$ cat src/rtl/ni_tx_if.sv
// Core/router-facing signal bundle for the NI transmitter: send requests,
// payload words, outgoing flits and returning credits.
interface ni_tx_if #(
  parameter int x_Des_Addr_Size = 5,
  parameter int y_Des_Addr_Size = 5,
  parameter int FLIT_W          = 32,
  parameter int LEN_W           = 4
);
  logic                       req_valid;
  logic                       req_ready;
  logic [x_Des_Addr_Size-1:0] x_Dest;
  logic [y_Des_Addr_Size-1:0] y_Dest;
  logic [LEN_W-1:0]           pkt_len;
  logic                       data_valid;
  logic                       data_ready;
  logic [FLIT_W-3:0]          data_in;
  logic                       flit_valid;
  logic [FLIT_W-1:0]          flit_out;
  logic                       credit_in;
  logic                       credit_err;

  modport slave (
    input  req_valid, x_Dest, y_Dest, pkt_len, data_valid, data_in, credit_in,
    output req_ready, data_ready, flit_valid, flit_out, credit_err
  );

  modport master (
    output req_valid, x_Dest, y_Dest, pkt_len, data_valid, data_in, credit_in,
    input  req_ready, data_ready, flit_valid, flit_out, credit_err
  );
endinterface

$ cat src/rtl/ni_packetizer_tx.sv
// NI transmitter: packs send requests into HEAD/BODY/TAIL flits under credit flow control.
// Optional macro NI_TX_CREDIT_CHECK_EN enables the sticky credit-overflow flag.
module ni_packetizer_tx #(
  parameter int x_Des_Addr_Size = 5,
  parameter int y_Des_Addr_Size = 5,
  parameter int FLIT_W          = 32,
  parameter int LEN_W           = 4,
  parameter int BUFFER_DEPTH    = 4
) (
  input  logic     clk,
  input  logic     rst,
  ni_tx_if.slave   nif
);
  localparam int CW = $clog2(BUFFER_DEPTH + 1);
  localparam int PW = FLIT_W - 2;
  localparam int XY = x_Des_Addr_Size + y_Des_Addr_Size;

  localparam logic [1:0] T_HEAD = 2'b00, T_BODY = 2'b01, T_TAIL = 2'b10, T_HT = 2'b11;

  typedef enum logic [1:0] {IDLE, HEAD, BODY} state_t;

  state_t                     state, state_nxt;
  logic [x_Des_Addr_Size-1:0] x_q;
  logic [y_Des_Addr_Size-1:0] y_q;
  logic [LEN_W-1:0]           len_q, rem;
  logic [CW-1:0]              credits;
  logic                       has_cred;
  logic                       req_ready_c, data_ready_c, issue;
  logic [1:0]                 ftype;
  logic [PW-1:0]              fpay, head_pay;
  logic                       flit_valid_q;
  logic [FLIT_W-1:0]          flit_out_q;

  assign has_cred = (credits != '0);

  always_comb begin
    head_pay         = '0;
    head_pay[XY-1:0] = {y_q, x_q};
  end

  always_ff @(posedge clk or posedge rst)
    if (rst) state <= IDLE;
    else     state <= state_nxt;

  always_comb begin
    state_nxt = state;
    case (state)
      IDLE: if (nif.req_valid) state_nxt = HEAD;
      HEAD: if (has_cred) state_nxt = (len_q == '0) ? IDLE : BODY;
      BODY: if (issue && rem == LEN_W'(1)) state_nxt = IDLE;
      default: state_nxt = IDLE;
    endcase
  end

  always_comb begin
    req_ready_c  = 1'b0;
    data_ready_c = 1'b0;
    issue        = 1'b0;
    ftype        = T_HEAD;
    fpay         = head_pay;
    case (state)
      IDLE: req_ready_c = 1'b1;
      HEAD: begin
        issue = has_cred;
        ftype = (len_q == '0) ? T_HT : T_HEAD;
      end
      BODY: begin
        data_ready_c = has_cred;
        issue        = nif.data_valid && has_cred;
        ftype        = (rem == LEN_W'(1)) ? T_TAIL : T_BODY;
        fpay         = nif.data_in;
      end
      default: ;
    endcase
  end

  assign nif.req_ready  = req_ready_c;
  assign nif.data_ready = data_ready_c;
  assign nif.flit_valid = flit_valid_q;
  assign nif.flit_out   = flit_out_q;

  always_ff @(posedge clk or posedge rst)
    if (rst) begin
      x_q   <= '0;
      y_q   <= '0;
      len_q <= '0;
      rem   <= '0;
    end else begin
      if (state == IDLE && nif.req_valid) begin
        x_q   <= nif.x_Dest;
        y_q   <= nif.y_Dest;
        len_q <= nif.pkt_len;
      end
      if (state == HEAD && issue)      rem <= len_q;
      else if (state == BODY && issue) rem <= rem - LEN_W'(1);
    end

  // Flit output is a registered copy of whatever was issued this cycle.
  always_ff @(posedge clk or posedge rst)
    if (rst) begin
      flit_valid_q <= 1'b0;
      flit_out_q   <= '0;
    end else begin
      flit_valid_q <= issue;
      flit_out_q   <= issue ? {ftype, fpay} : '0;
    end

  always_ff @(posedge clk or posedge rst)
    if (rst) credits <= CW'(BUFFER_DEPTH);
    else case ({issue, nif.credit_in})
      2'b10:   credits <= credits - CW'(1);
      2'b01:   if (credits != CW'(BUFFER_DEPTH)) credits <= credits + CW'(1);
      default: ;
    endcase

`ifdef NI_TX_CREDIT_CHECK_EN
  logic credit_err_q;
  // A credit arriving with the buffer already fully credited means the router
  // returned more than it was sent; latch it until reset.
  always_ff @(posedge clk or posedge rst)
    if (rst) credit_err_q <= 1'b0;
    else if (nif.credit_in && !issue && credits == CW'(BUFFER_DEPTH)) credit_err_q <= 1'b1;
  assign nif.credit_err = credit_err_q;
`else
  assign nif.credit_err = 1'b0;
`endif
endmodule

$ cat src/flat_wrapper.sv
// flat-port wrapper written by rule: the top's interface ports become plain ports
module ni_packetizer_tx_flat 
#(
  parameter int x_Des_Addr_Size = 5,
  parameter int y_Des_Addr_Size = 5,
  parameter int FLIT_W          = 32,
  parameter int LEN_W           = 4,
  parameter int BUFFER_DEPTH    = 4
)
  (clk, rst, nif_req_valid, nif_x_Dest, nif_y_Dest, nif_pkt_len, nif_data_valid, nif_data_in, nif_credit_in, nif_req_ready, nif_data_ready, nif_flit_valid, nif_flit_out, nif_credit_err);
  ni_tx_if #(.x_Des_Addr_Size(x_Des_Addr_Size), .y_Des_Addr_Size(y_Des_Addr_Size), .FLIT_W(FLIT_W), .LEN_W(LEN_W)) nif_i ();
  input  logic clk;
  input  logic rst;
  input wire logic [$bits(nif_i.req_valid)-1:0] nif_req_valid;
  input wire logic [$bits(nif_i.x_Dest)-1:0] nif_x_Dest;
  input wire logic [$bits(nif_i.y_Dest)-1:0] nif_y_Dest;
  input wire logic [$bits(nif_i.pkt_len)-1:0] nif_pkt_len;
  input wire logic [$bits(nif_i.data_valid)-1:0] nif_data_valid;
  input wire logic [$bits(nif_i.data_in)-1:0] nif_data_in;
  input wire logic [$bits(nif_i.credit_in)-1:0] nif_credit_in;
  output wire logic [$bits(nif_i.req_ready)-1:0] nif_req_ready;
  output wire logic [$bits(nif_i.data_ready)-1:0] nif_data_ready;
  output wire logic [$bits(nif_i.flit_valid)-1:0] nif_flit_valid;
  output wire logic [$bits(nif_i.flit_out)-1:0] nif_flit_out;
  output wire logic [$bits(nif_i.credit_err)-1:0] nif_credit_err;
  assign nif_i.req_valid = nif_req_valid;
  assign nif_i.x_Dest = nif_x_Dest;
  assign nif_i.y_Dest = nif_y_Dest;
  assign nif_i.pkt_len = nif_pkt_len;
  assign nif_i.data_valid = nif_data_valid;
  assign nif_i.data_in = nif_data_in;
  assign nif_i.credit_in = nif_credit_in;
  assign nif_req_ready = nif_i.req_ready;
  assign nif_data_ready = nif_i.data_ready;
  assign nif_flit_valid = nif_i.flit_valid;
  assign nif_flit_out = nif_i.flit_out;
  assign nif_credit_err = nif_i.credit_err;
  ni_packetizer_tx #(.x_Des_Addr_Size(x_Des_Addr_Size), .y_Des_Addr_Size(y_Des_Addr_Size), .FLIT_W(FLIT_W), .LEN_W(LEN_W), .BUFFER_DEPTH(BUFFER_DEPTH)) u_core (.clk(clk), .rst(rst), .nif(nif_i));
endmodule
$ cat config.mk
export PLATFORM = asap7
export DESIGN_NAME = ni_packetizer_tx_flat
export DESIGN_NICKNAME = d
export VERILOG_FILES = /design/src/rtl/ni_tx_if.sv /design/src/rtl/ni_packetizer_tx.sv /design/src/flat_wrapper.sv
export SDC_FILE = /design/constraint.sdc
export NUM_CORES = 1
export LEC_CHECK = 0
export BUFFER_PORTS_ARGS = -buffer_cell BUFx2_ASAP7_75t_R
export CORE_MARGIN = 0.5
export CORE_UTILIZATION = 50
export CORNER = BC
export DETAILED_ROUTE_END_ITERATION = 8
export PLACE_DENSITY = 0.78
export SYNTH_ARGS = -nofsm -noshare
export SYNTH_HDL_FRONTEND = slang
export SYNTH_SLANG_ARGS = --single-unit
$ cat constraint.sdc
# times in ps, capacitances in fF
create_clock -name clk -period 330 [get_ports clk]
set_clock_uncertainty 15 [all_clocks]
set_input_delay 49.5 -clock clk [delete_from_list [all_inputs] [get_ports clk]]
set_output_delay 49.5 -clock clk [all_outputs]
set_load 0.5 [all_outputs]
==> flow_summary.ini, run 1 <==
[run_status]
status = finished, final reports clean

[route]
wl_m3_um = 313
drc = 0
avgViaCountPerCell = 5.46
antenna_left = 0
wl_per_cell_um = 1.31
drtIter0Drc = 62
dr_wl_m4_um = 68
firstDrtPassIters = 2
wirelength_m2_um = 204
num_vias = 2548
finalWirelength_um = 614

[worst_setup_path]
critPathMaxFanout = 7
start_kind = flop
arrival_ps = 300
crit_required_ps = 360
rr_worst_depth = 7
crit_path_end_kind = flop
worstSetupPathType = reg -> reg

[power]
power_leakage_nw = 22.7
powerDensity_nw_per_um2 = 19300
p_total_mw = 0.951
vdd_drop_max_mv = 4.02

[clock_network]
cts_buffers = 5
h-tree-depth = 2
root_buffer = BUFx2
clock-sinks = 56
cts_setup_buffers = 0
clockBufferDepth = 2
clk_latency_ps = 44
path_clk_slew_ps = 36
cts_tree = built

[die]
rows = 31
die_w_um = 9.55
die_y_um = 9.55
core_um2 = 71.0
die_area_um2 = 91.1
io_pins = 85
start_util = 0.515

[synthesis]
yosys_warnings = 1
ys_types = 35
synth_top_area_share = 0.581
synth_comb_area_leader = simple AND/OR/NAND/NOR gates
synth.top_cells.by_area = DFFASRHQNx1 (58%), NAND2x1 (6.9%), AND2x2 (5.5%)
ys_ff_latch = 56
synthCells = 232
yosysMostFrequentCell = DFFASRHQNx1
synth_compound_area_frac = 0.131
syn_area_um2 = 36.5
synth.avg_cell_area_um2 = 0.157
synthFlopType = DFFASRHQNx1
synthArstFlopShare = 1.00
synth_area_leader_cell = DFFASRHQNx1
synth-simple-area-share = 0.190
synth_fa_ha_area_frac = 0.00559
netlist_top_cells_count = DFFASRHQNx1 (56), INVx1 (44), NAND2x1 (29)
synth_xor_area_frac = 0.0136
ys_seq_area_frac = 0.581

[global_routing]
grt_max_degree = 41
grt_pass1_wl_um = 1020
grt_pass1_vias = 2425
grt_use_total = 0.0885
grt.overflow.total = 0

[place]
dp_hpwl_um = 446
place_ws_ps = 63.6
portBuffers = 83
gp_congestion = 0.548

[sta]
rsz0062_at_grt = false
setup_viol = 0
whs_ps = 5.19
worstMarginPinSlew_ps = 132
finalHoldViolCount = 0
finalMaxSlewViolations = 0
setup_tns_ps = 0
fin_crit_sh = 0.817
slew-limit-headroom = 0.587
period_minus_slack_ps = 270
setup_ws_ps = 60.4
timing.fmax_mhz = 3710

[min_path]
whs_path_depth = 2
hold_path_class = in -> reg

[finish]
area_delta_synth_final_pct = 35.0
nFillCells = 373
num_antenna_cells = 0
nets = 454
drive_gt1_frac = 0.467

[run]
drv_cap = 0
[cell families after synthesis]
group | count (synthesis)
adders and majority gates | 1
and+or+nand+nor | 73
other | 2
DFF | 56
buffers and inverters | 54
AOI/OAI and AO/OA | 43
xor gates and xnor gates | 3
[layer usage]
| layer | track usage | up-vias | share of wire |
|---|---|---|---|
| M2 | 0.183 | 1327 | 0.33 |
| M7 | 0 | - | 0 |
| M4 | 0.0281 | 45 | 0.11 |
| M3 | 0.189 | 171 | 0.51 |
| M5 | 0.0326 | 0 | 0.046 |
| M6 | 0 | 0 | 0 |
| M1 | - | 1005 | - |
[per-stage QoR]
stage / utilization / instance area [µm²] / std cells
final: 0.695 / 49.3 / 467
after global routing: 0.695 / 49.3 / 467
after CTS: 0.681 / 48.3 / 453
after detailed placement: 0.651 / 46.2 / 425
after global placement: 0.651 / 46.2 / 425
after floorplan: - / 38.9 / 287
[report_power, final]
group,internal [mW],total (mW),switching (mW)
Clock,0.0298,0.112,0.0823
Sequential,0.337,0.410,0.0731
Combinational,0.229,0.428,0.199
[sequential cells by signal (all words and copies together), names as in the netlist]
signal	flops
u_core.x_q	5
u_core.state	2
u_core.y_q	5
u_core.credits	3
u_core.rem	4
u_core.nif.flit_valid	1
u_core.len_q	4
u_core.nif.flit_out	32
[final cells by class]
type                    count  area, µm²  share of cell area
inverters                  45       1.98              0.0402
repair buffers            119       8.76               0.178
well taps                  62       1.81              0.0367
multi-input cells         120       12.4               0.252
clock buffers               6      0.437             0.00887
clock inverters             2      0.190             0.00384
tie cells                  57       2.49              0.0505
flip-flops and latches     56       21.2               0.430
[final timing paths]
kind	from	end	slack [ps]
min in group asynchronous	rst	u_core.nif.flit_out[27]	8
worst max-delay path	u_core.credits[1]	u_core.credits[2]	60
worst max register to register	u_core.credits[1]	u_core.credits[2]	60
worst min-delay path	nif_data_in[7]	u_core.nif.flit_out[7]	5
max in group asynchronous	rst	u_core.len_q[3]	220
worst min register to register	u_core.len_q[2]	u_core.rem[2]	31
[cell usage in the layout (no fill, tap or decap), types with 4 or more instances in the layout]
master / netlist / layout
OA21x2: 16 / 16
TIEHIx1: 1 / 56
NOR2x1: 4 / 4
OA211x2: 12 / 12
OAI21x1: 5 / 5
AO21x1: 4 / 4
DFFASRHQNx1: 56 / 56
AND4x1: 5 / 5
INVx1: 44 / 44
NAND2x1: 29 / 29
AND2x2: 23 / 23
BUFx2: 7 / 123
[what timing repair did]
| action | in CTS | in global routing |
|---|---|---|
| hold buffers | 20 | 14 |
| endpoints found under the hold margin | 20 | 14 |
| resized for setup | 0 | 0 |
[critical path, cell delays in order, from the launching register on]
cell         delay [ps]
DFFASRHQNx1          65
NAND3x2              29
AND3x2               32
OR3x1                18
FAx1                 25
OR4x1                36
OA211x2              28
AO221x1              22
(Power assumes the default switching activity.)
==> inputs of run 2 (changes only) <==
==> constraint.sdc (replaced) <==
# times in ps, capacitances in fF
create_clock -name clk -period 260 [get_ports clk]
set_clock_uncertainty 15 [all_clocks]
set_input_delay 39 -clock clk [delete_from_list [all_inputs] [get_ports clk]]
set_output_delay 39 -clock clk [all_outputs]
set_load 0.5 [all_outputs]
==> flow_summary.ini, run 2 (synthesis gave the netlist of run 1 again) <==
[worst_setup_path]
timing.critical_path.buf_inv = 0
slowest_stage = DFFASRHQNx1
worst-path-stages = 7
start_kind = flop
worst_path_largest_cell_delay_ps = 60
worstSetupPathType = reg -> reg
crit_chain = NAND3x2, AND4x2, OR3x1, FAx1, OR4x1, OA211x2, AO221x1
critPathMaxFanout = 6
rr_worst_depth = 7
crit_path_end_kind = flop
crit_required_ps = 286
arrival_ps = 277
crit_family = simple AND/OR/NAND/NOR gates

[die]
core_um2 = 71.0
die_area_um2 = 91.1
io_pins = 85
die_y_um = 9.55
rows = 31
die_w_um = 9.55
start_util = 0.515

[power]
powerDensity_nw_per_um2 = 24000
p_total_mw = 1.24
power_leakage_nw = 24.1
vdd_drop_max_mv = 7.86

[global_routing]
grt_pass1_wl_um = 1060
grt_max_degree = 29
grt.overflow.total = 0
grt_use_total = 0.0918
grt_pass1_vias = 2564

[finish]
largest_register_ffs = 32
drive_gt1_frac = 0.503
design_area_um2 = 51.6
nets = 484
final_cell_mix = BUFx2 (148), DFFASRHQNx1 (56), TIEHIx1 (56)
area_delta_synth_final_pct = 41.3
num_antenna_cells = 0
layout_commonest_cell = BUFx2
stdcell_count = 497

[run_status]
status = finished, final reports clean

[sta]
finalHoldViolCount = 0
rsz0062_at_grt = false
setup_tns_ps = 0
worstMarginPinSlew_ps = 100
setup_ws_ps = 9.35
finalMaxSlewViolations = 0
period_minus_slack_ps = 251
slew-limit-headroom = 0.686
timing.fmax_mhz = 3990
setup_viol = 0
fin_crit_sh = 0.964

[route]
antenna_left = 0
avgViaCountPerCell = 5.37
num_vias = 2670
drtIter0Drc = 29
wl_per_cell_um = 1.32
finalWirelength_um = 658
drc = 0
firstDrtPassIters = 4

[clock_network]
root_buffer = BUFx2
cts_hold_buf = 45
cts_tree = built
clockBufferDepth = 2
post_cts_resize_count = 0
clk_latency_ps = 43
h-tree-depth = 2
cts_buffers = 5
clock-sinks = 56
path_clk_slew_ps = 34
cts_setup_buffers = 0

[place]
portBuffers = 83
place_ws_ps = 14.5
dp_hpwl_um = 464
dpl.cell_count = 430
gp_congestion = 0.491
placed_area_um2 = 46.6

[min_path]
hold_path_class = in -> reg
whs_path_depth = 3

[run]
drv_cap = 0
## run 2: changes by cell type in the layout (fill, tap and decap cells not counted)
| cell | before | now |
|---|---|---|
| INVx5 | 1 | 0 |
| BUFx8 | 0 | 1 |
| BUFx2 | 123 | 148 |
| BUFx3 | 1 | 7 |
| BUFx6f | 1 | 0 |
## run 2: path summary, 6_finish.rpt
| check | startpoint | to | slack, ps |
|---|---|---|---|
| setup / recovery | u_core.credits[0] | u_core.credits[2] | 9 |
| hold / removal | nif_data_in[18] | u_core.nif.flit_out[18] | 2 |
| setup reg to reg | u_core.credits[0] | u_core.credits[2] | 9 |
| hold reg to reg | u_core.rem[0] | u_core.rem[0] | 33 |
| max in group asynchronous | rst | u_core.rem[1] | 156 |
| min in group asynchronous | rst | u_core.nif.flit_out[21] | 4 |
## run 2: worst reg2reg max path: cells and delay by family (launching register included)
kind / cells / stage delay [ps]
and+or+nand+nor: 4 / 108
adders and majority gates: 1 / 16
AOI/OAI and AO/OA: 2 / 50
DFF: 1 / 60
## run 2: power breakdown
group	leakage (nW)	switching (mW)	total [mW]	internal, mW
combinational	17.4	0.263	0.571	0.308
clock	0.478	0.0986	0.150	0.0514
sequential	6.22	0.0907	0.519	0.428
total	24.1	0.452	1.24	0.788
## run 2: final cells by class
class / count / area, µm²
Tap cell: 62 / 1.81
Tie cell: 57 / 2.49
Fill cell: 347 / 19.4
Timing Repair Buffer: 149 / 11.0
Multi-Input combinational cell: 120 / 12.4
Sequential cell: 56 / 21.2
Clock inverter: 1 / 0.0875
Clock buffer: 7 / 0.612
Inverter: 45 / 1.98
## run 2: metrics by stage
| stage | hold WS, ps | util |
|---|---|---|
| 6_report | 1.77 | 0.727 |
| 5_1_grt | -0.140 | 0.727 |
| 4_1_cts | 0.993 | 0.713 |
| 3_5_place_dp | 32.8 | 0.657 |
| 3_3_place_gp | 30.8 | 0.657 |
| 2_1_floorplan | 26.3 | - |
## run 2: layer usage
| metal | wire length (µm) | part of all wire | global-route usage | up-vias |
|---|---|---|---|---|
| M1 | - | - | - | 1066 |
| M2 | 214 | 0.33 | 0.196 | 1382 |
| M3 | 342 | 0.52 | 0.198 | 183 |
| M4 | 72 | 0.11 | 0.0253 | 39 |
| M5 | 28 | 0.043 | 0.0302 | 0 |
| M6 | 0 | 0 | 0 | 0 |
| M7 | 0 | 0 | 0 | - |
==> inputs of run 3 (changes only) <==
--- a/config.mk
+++ b/config.mk
@@ -11,6 +11,7 @@
 export CORNER = BC
 export DETAILED_ROUTE_END_ITERATION = 8
 export PLACE_DENSITY = 0.78
+export SETUP_SLACK_MARGIN = 50.0
 export SYNTH_ARGS = -nofsm -noshare
 export SYNTH_HDL_FRONTEND = slang
 export SYNTH_SLANG_ARGS = --single-unit
==> flow_summary.ini, run 3 (synthesis gave the netlist of run 1 again) <==
[die]
core_um2 = 71.0
die_y_um = 9.55
io_pins = 85
rows = 31
die_w_um = 9.55
start_util = 0.515
die_area_um2 = 91.1

[sta]
slew-limit-headroom = 0.694
timing.fmax_mhz = 4240
finalHoldViolCount = 0
period_minus_slack_ps = 236
rsz0062_at_grt = true
finalMaxSlewViolations = 0
setup_ws_ps = 24.1
worstMarginPinSlew_ps = 98.0
whs_ps = 2.14
fin_crit_sh = 0.907
setup_viol = 0

[finish]
nets = 488
layout_commonest_cell = BUFx2
num_antenna_cells = 0
design_area_um2 = 52.2
area_delta_synth_final_pct = 42.9
nFillCells = 372
final_cell_mix = BUFx2 (141), DFFASRHQNx1 (56), TIEHIx1 (56)
stdcell_count = 501
multi_input_area_um2 = 12.5
seq_area_um2 = 21.2
largest_register_ffs = 32
drive_gt1_frac = 0.508

[clock_network]
cts_buffers = 5
clockBufferDepth = 2
clock-sinks = 56
clk_latency_ps = 43
cts_tree = built
h-tree-depth = 2
path_clk_slew_ps = 34
root_buffer = BUFx2

[power]
p_clk_frac = 0.116
combPwrFrac = 0.485
powerDensity_nw_per_um2 = 24600
p_int_mw = 0.822
p_sw_frac = 0.359
p_total_mw = 1.28
power_leakage_nw = 25.1
vdd_drop_max_mv = 8.04
p_seq_frac = 0.399
p_sw_mw = 0.460

[place]
portBuffers = 83
gp_congestion = 0.513
dp_hpwl_um = 452
placed_area_um2 = 46.7
dpl.cell_count = 430
place_ws_ps = 15.2

[worst_setup_path]
worstReg2RegEnd = u_core.credits[2]
start_kind = flop
r2r_slack_ps = 24
r2r-start = u_core.credits[0]
critPathMaxFanout = 4
worstSetupPathType = reg -> reg
rr_worst_depth = 7
crit_required_ps = 286
crit_path_end_kind = flop
arrival_ps = 261

[route]
drtIter0Drc = 39
drc = 0
wl_per_cell_um = 1.30
firstDrtPassIters = 2
avgViaCountPerCell = 5.47
num_vias = 2740
antenna_left = 0
finalWirelength_um = 651

[global_routing]
grt.overflow.total = 0
grt_use_total = 0.0908
grt_max_degree = 34
grt_pass1_vias = 2470
grt_pass1_wl_um = 1040

[min_path]
min_to = u_core.nif.flit_out[28]
whs_path_depth = 3
hold_start = nif_data_in[28]
hold_path_class = in -> reg

[run]
drv_cap = 0

[run_status]
status = finished, final reports clean
## run 3: changes by cell type in the layout (fill, tap and decap cells not counted)
cell,before,now
OR2x6,0,1
BUFx3,7,17
OR2x2,1,0
BUFx2,148,141
BUFx6f,0,1
## run 3: cell type report
| type | count | share of cell area |
|---|---|---|
| Multi-Input combinational cell | 120 | 0.240 |
| Inverter | 45 | 0.0380 |
| Clock inverter | 1 | 0.00168 |
| Tie cell | 57 | 0.0478 |
| Sequential cell | 56 | 0.407 |
| Clock buffer | 7 | 0.0117 |
| Timing Repair Buffer | 153 | 0.220 |
| Tap cell | 62 | 0.0346 |
## run 3: what timing repair did
item	4_1_cts	5_1_grt
setup buffers	6	4
pin swaps	2	7
hold buffers	45	8
setup endpoints to repair	19	20
endpoints found under the hold margin	55	8
gates cloned	0	0
gates resized for setup	2	0
## run 3: worst max-delay path, cell delays in order, from the launching register on
cell         delay [ps]
DFFASRHQNx1          55
NAND3x2              21
AND4x2               28
OR3x1                15
FAx1                 17
OR4x1                31
OA211x2              28
AO221x1              22
## run 3: power by group through the flow
stage | clock, mW | combinational (mW) | sequential (mW)
5_1_grt | 0.159 | 0.650 | 0.518
2_1_floorplan | 0 | 0.457 | 0.518
4_1_cts | 0.151 | 0.602 | 0.513
3_3_place_gp | 0 | 0.545 | 0.526
3_5_place_dp | 0 | 0.551 | 0.528
6_report | 0.149 | 0.622 | 0.511
## run 3: worst max path at each step
stage | startpoint | to | cells past startpoint
6_report | u_core.credits[0] | u_core.credits[2] | 7
5_1_grt | u_core.credits[1] | u_core.credits[2] | 8
4_1_cts | u_core.credits[1] | u_core.credits[2] | 7
3_5_place_dp | u_core.credits[0] | u_core.credits[2] | 7
3_3_place_gp | u_core.credits[2] | u_core.credits[2] | 7
2_1_floorplan | u_core.credits[1] | u_core.credits[2] | 7
## run 3: metrics by stage
stage | util | TNS (ps)
finish | 0.736 | 0
CTS | 0.722 | 0
floorplan | - | -1.46
global placement | 0.657 | 0
detailed placement | 0.657 | 0
global route | 0.736 | 0
## run 3: routing by layer
metal / wire [µm] / vias up / GRT usage / part of all wire
M7: 0 / - / 0 / 0
M3: 338 / 172 / 0.199 / 0.52
M4: 62 / 40 / 0.0258 / 0.095
M1: - / 1074 / - / -
M6: 0 / 0 / 0 / 0
M5: 28 / 0 / 0.0302 / 0.043
M2: 221 / 1454 / 0.187 / 0.34
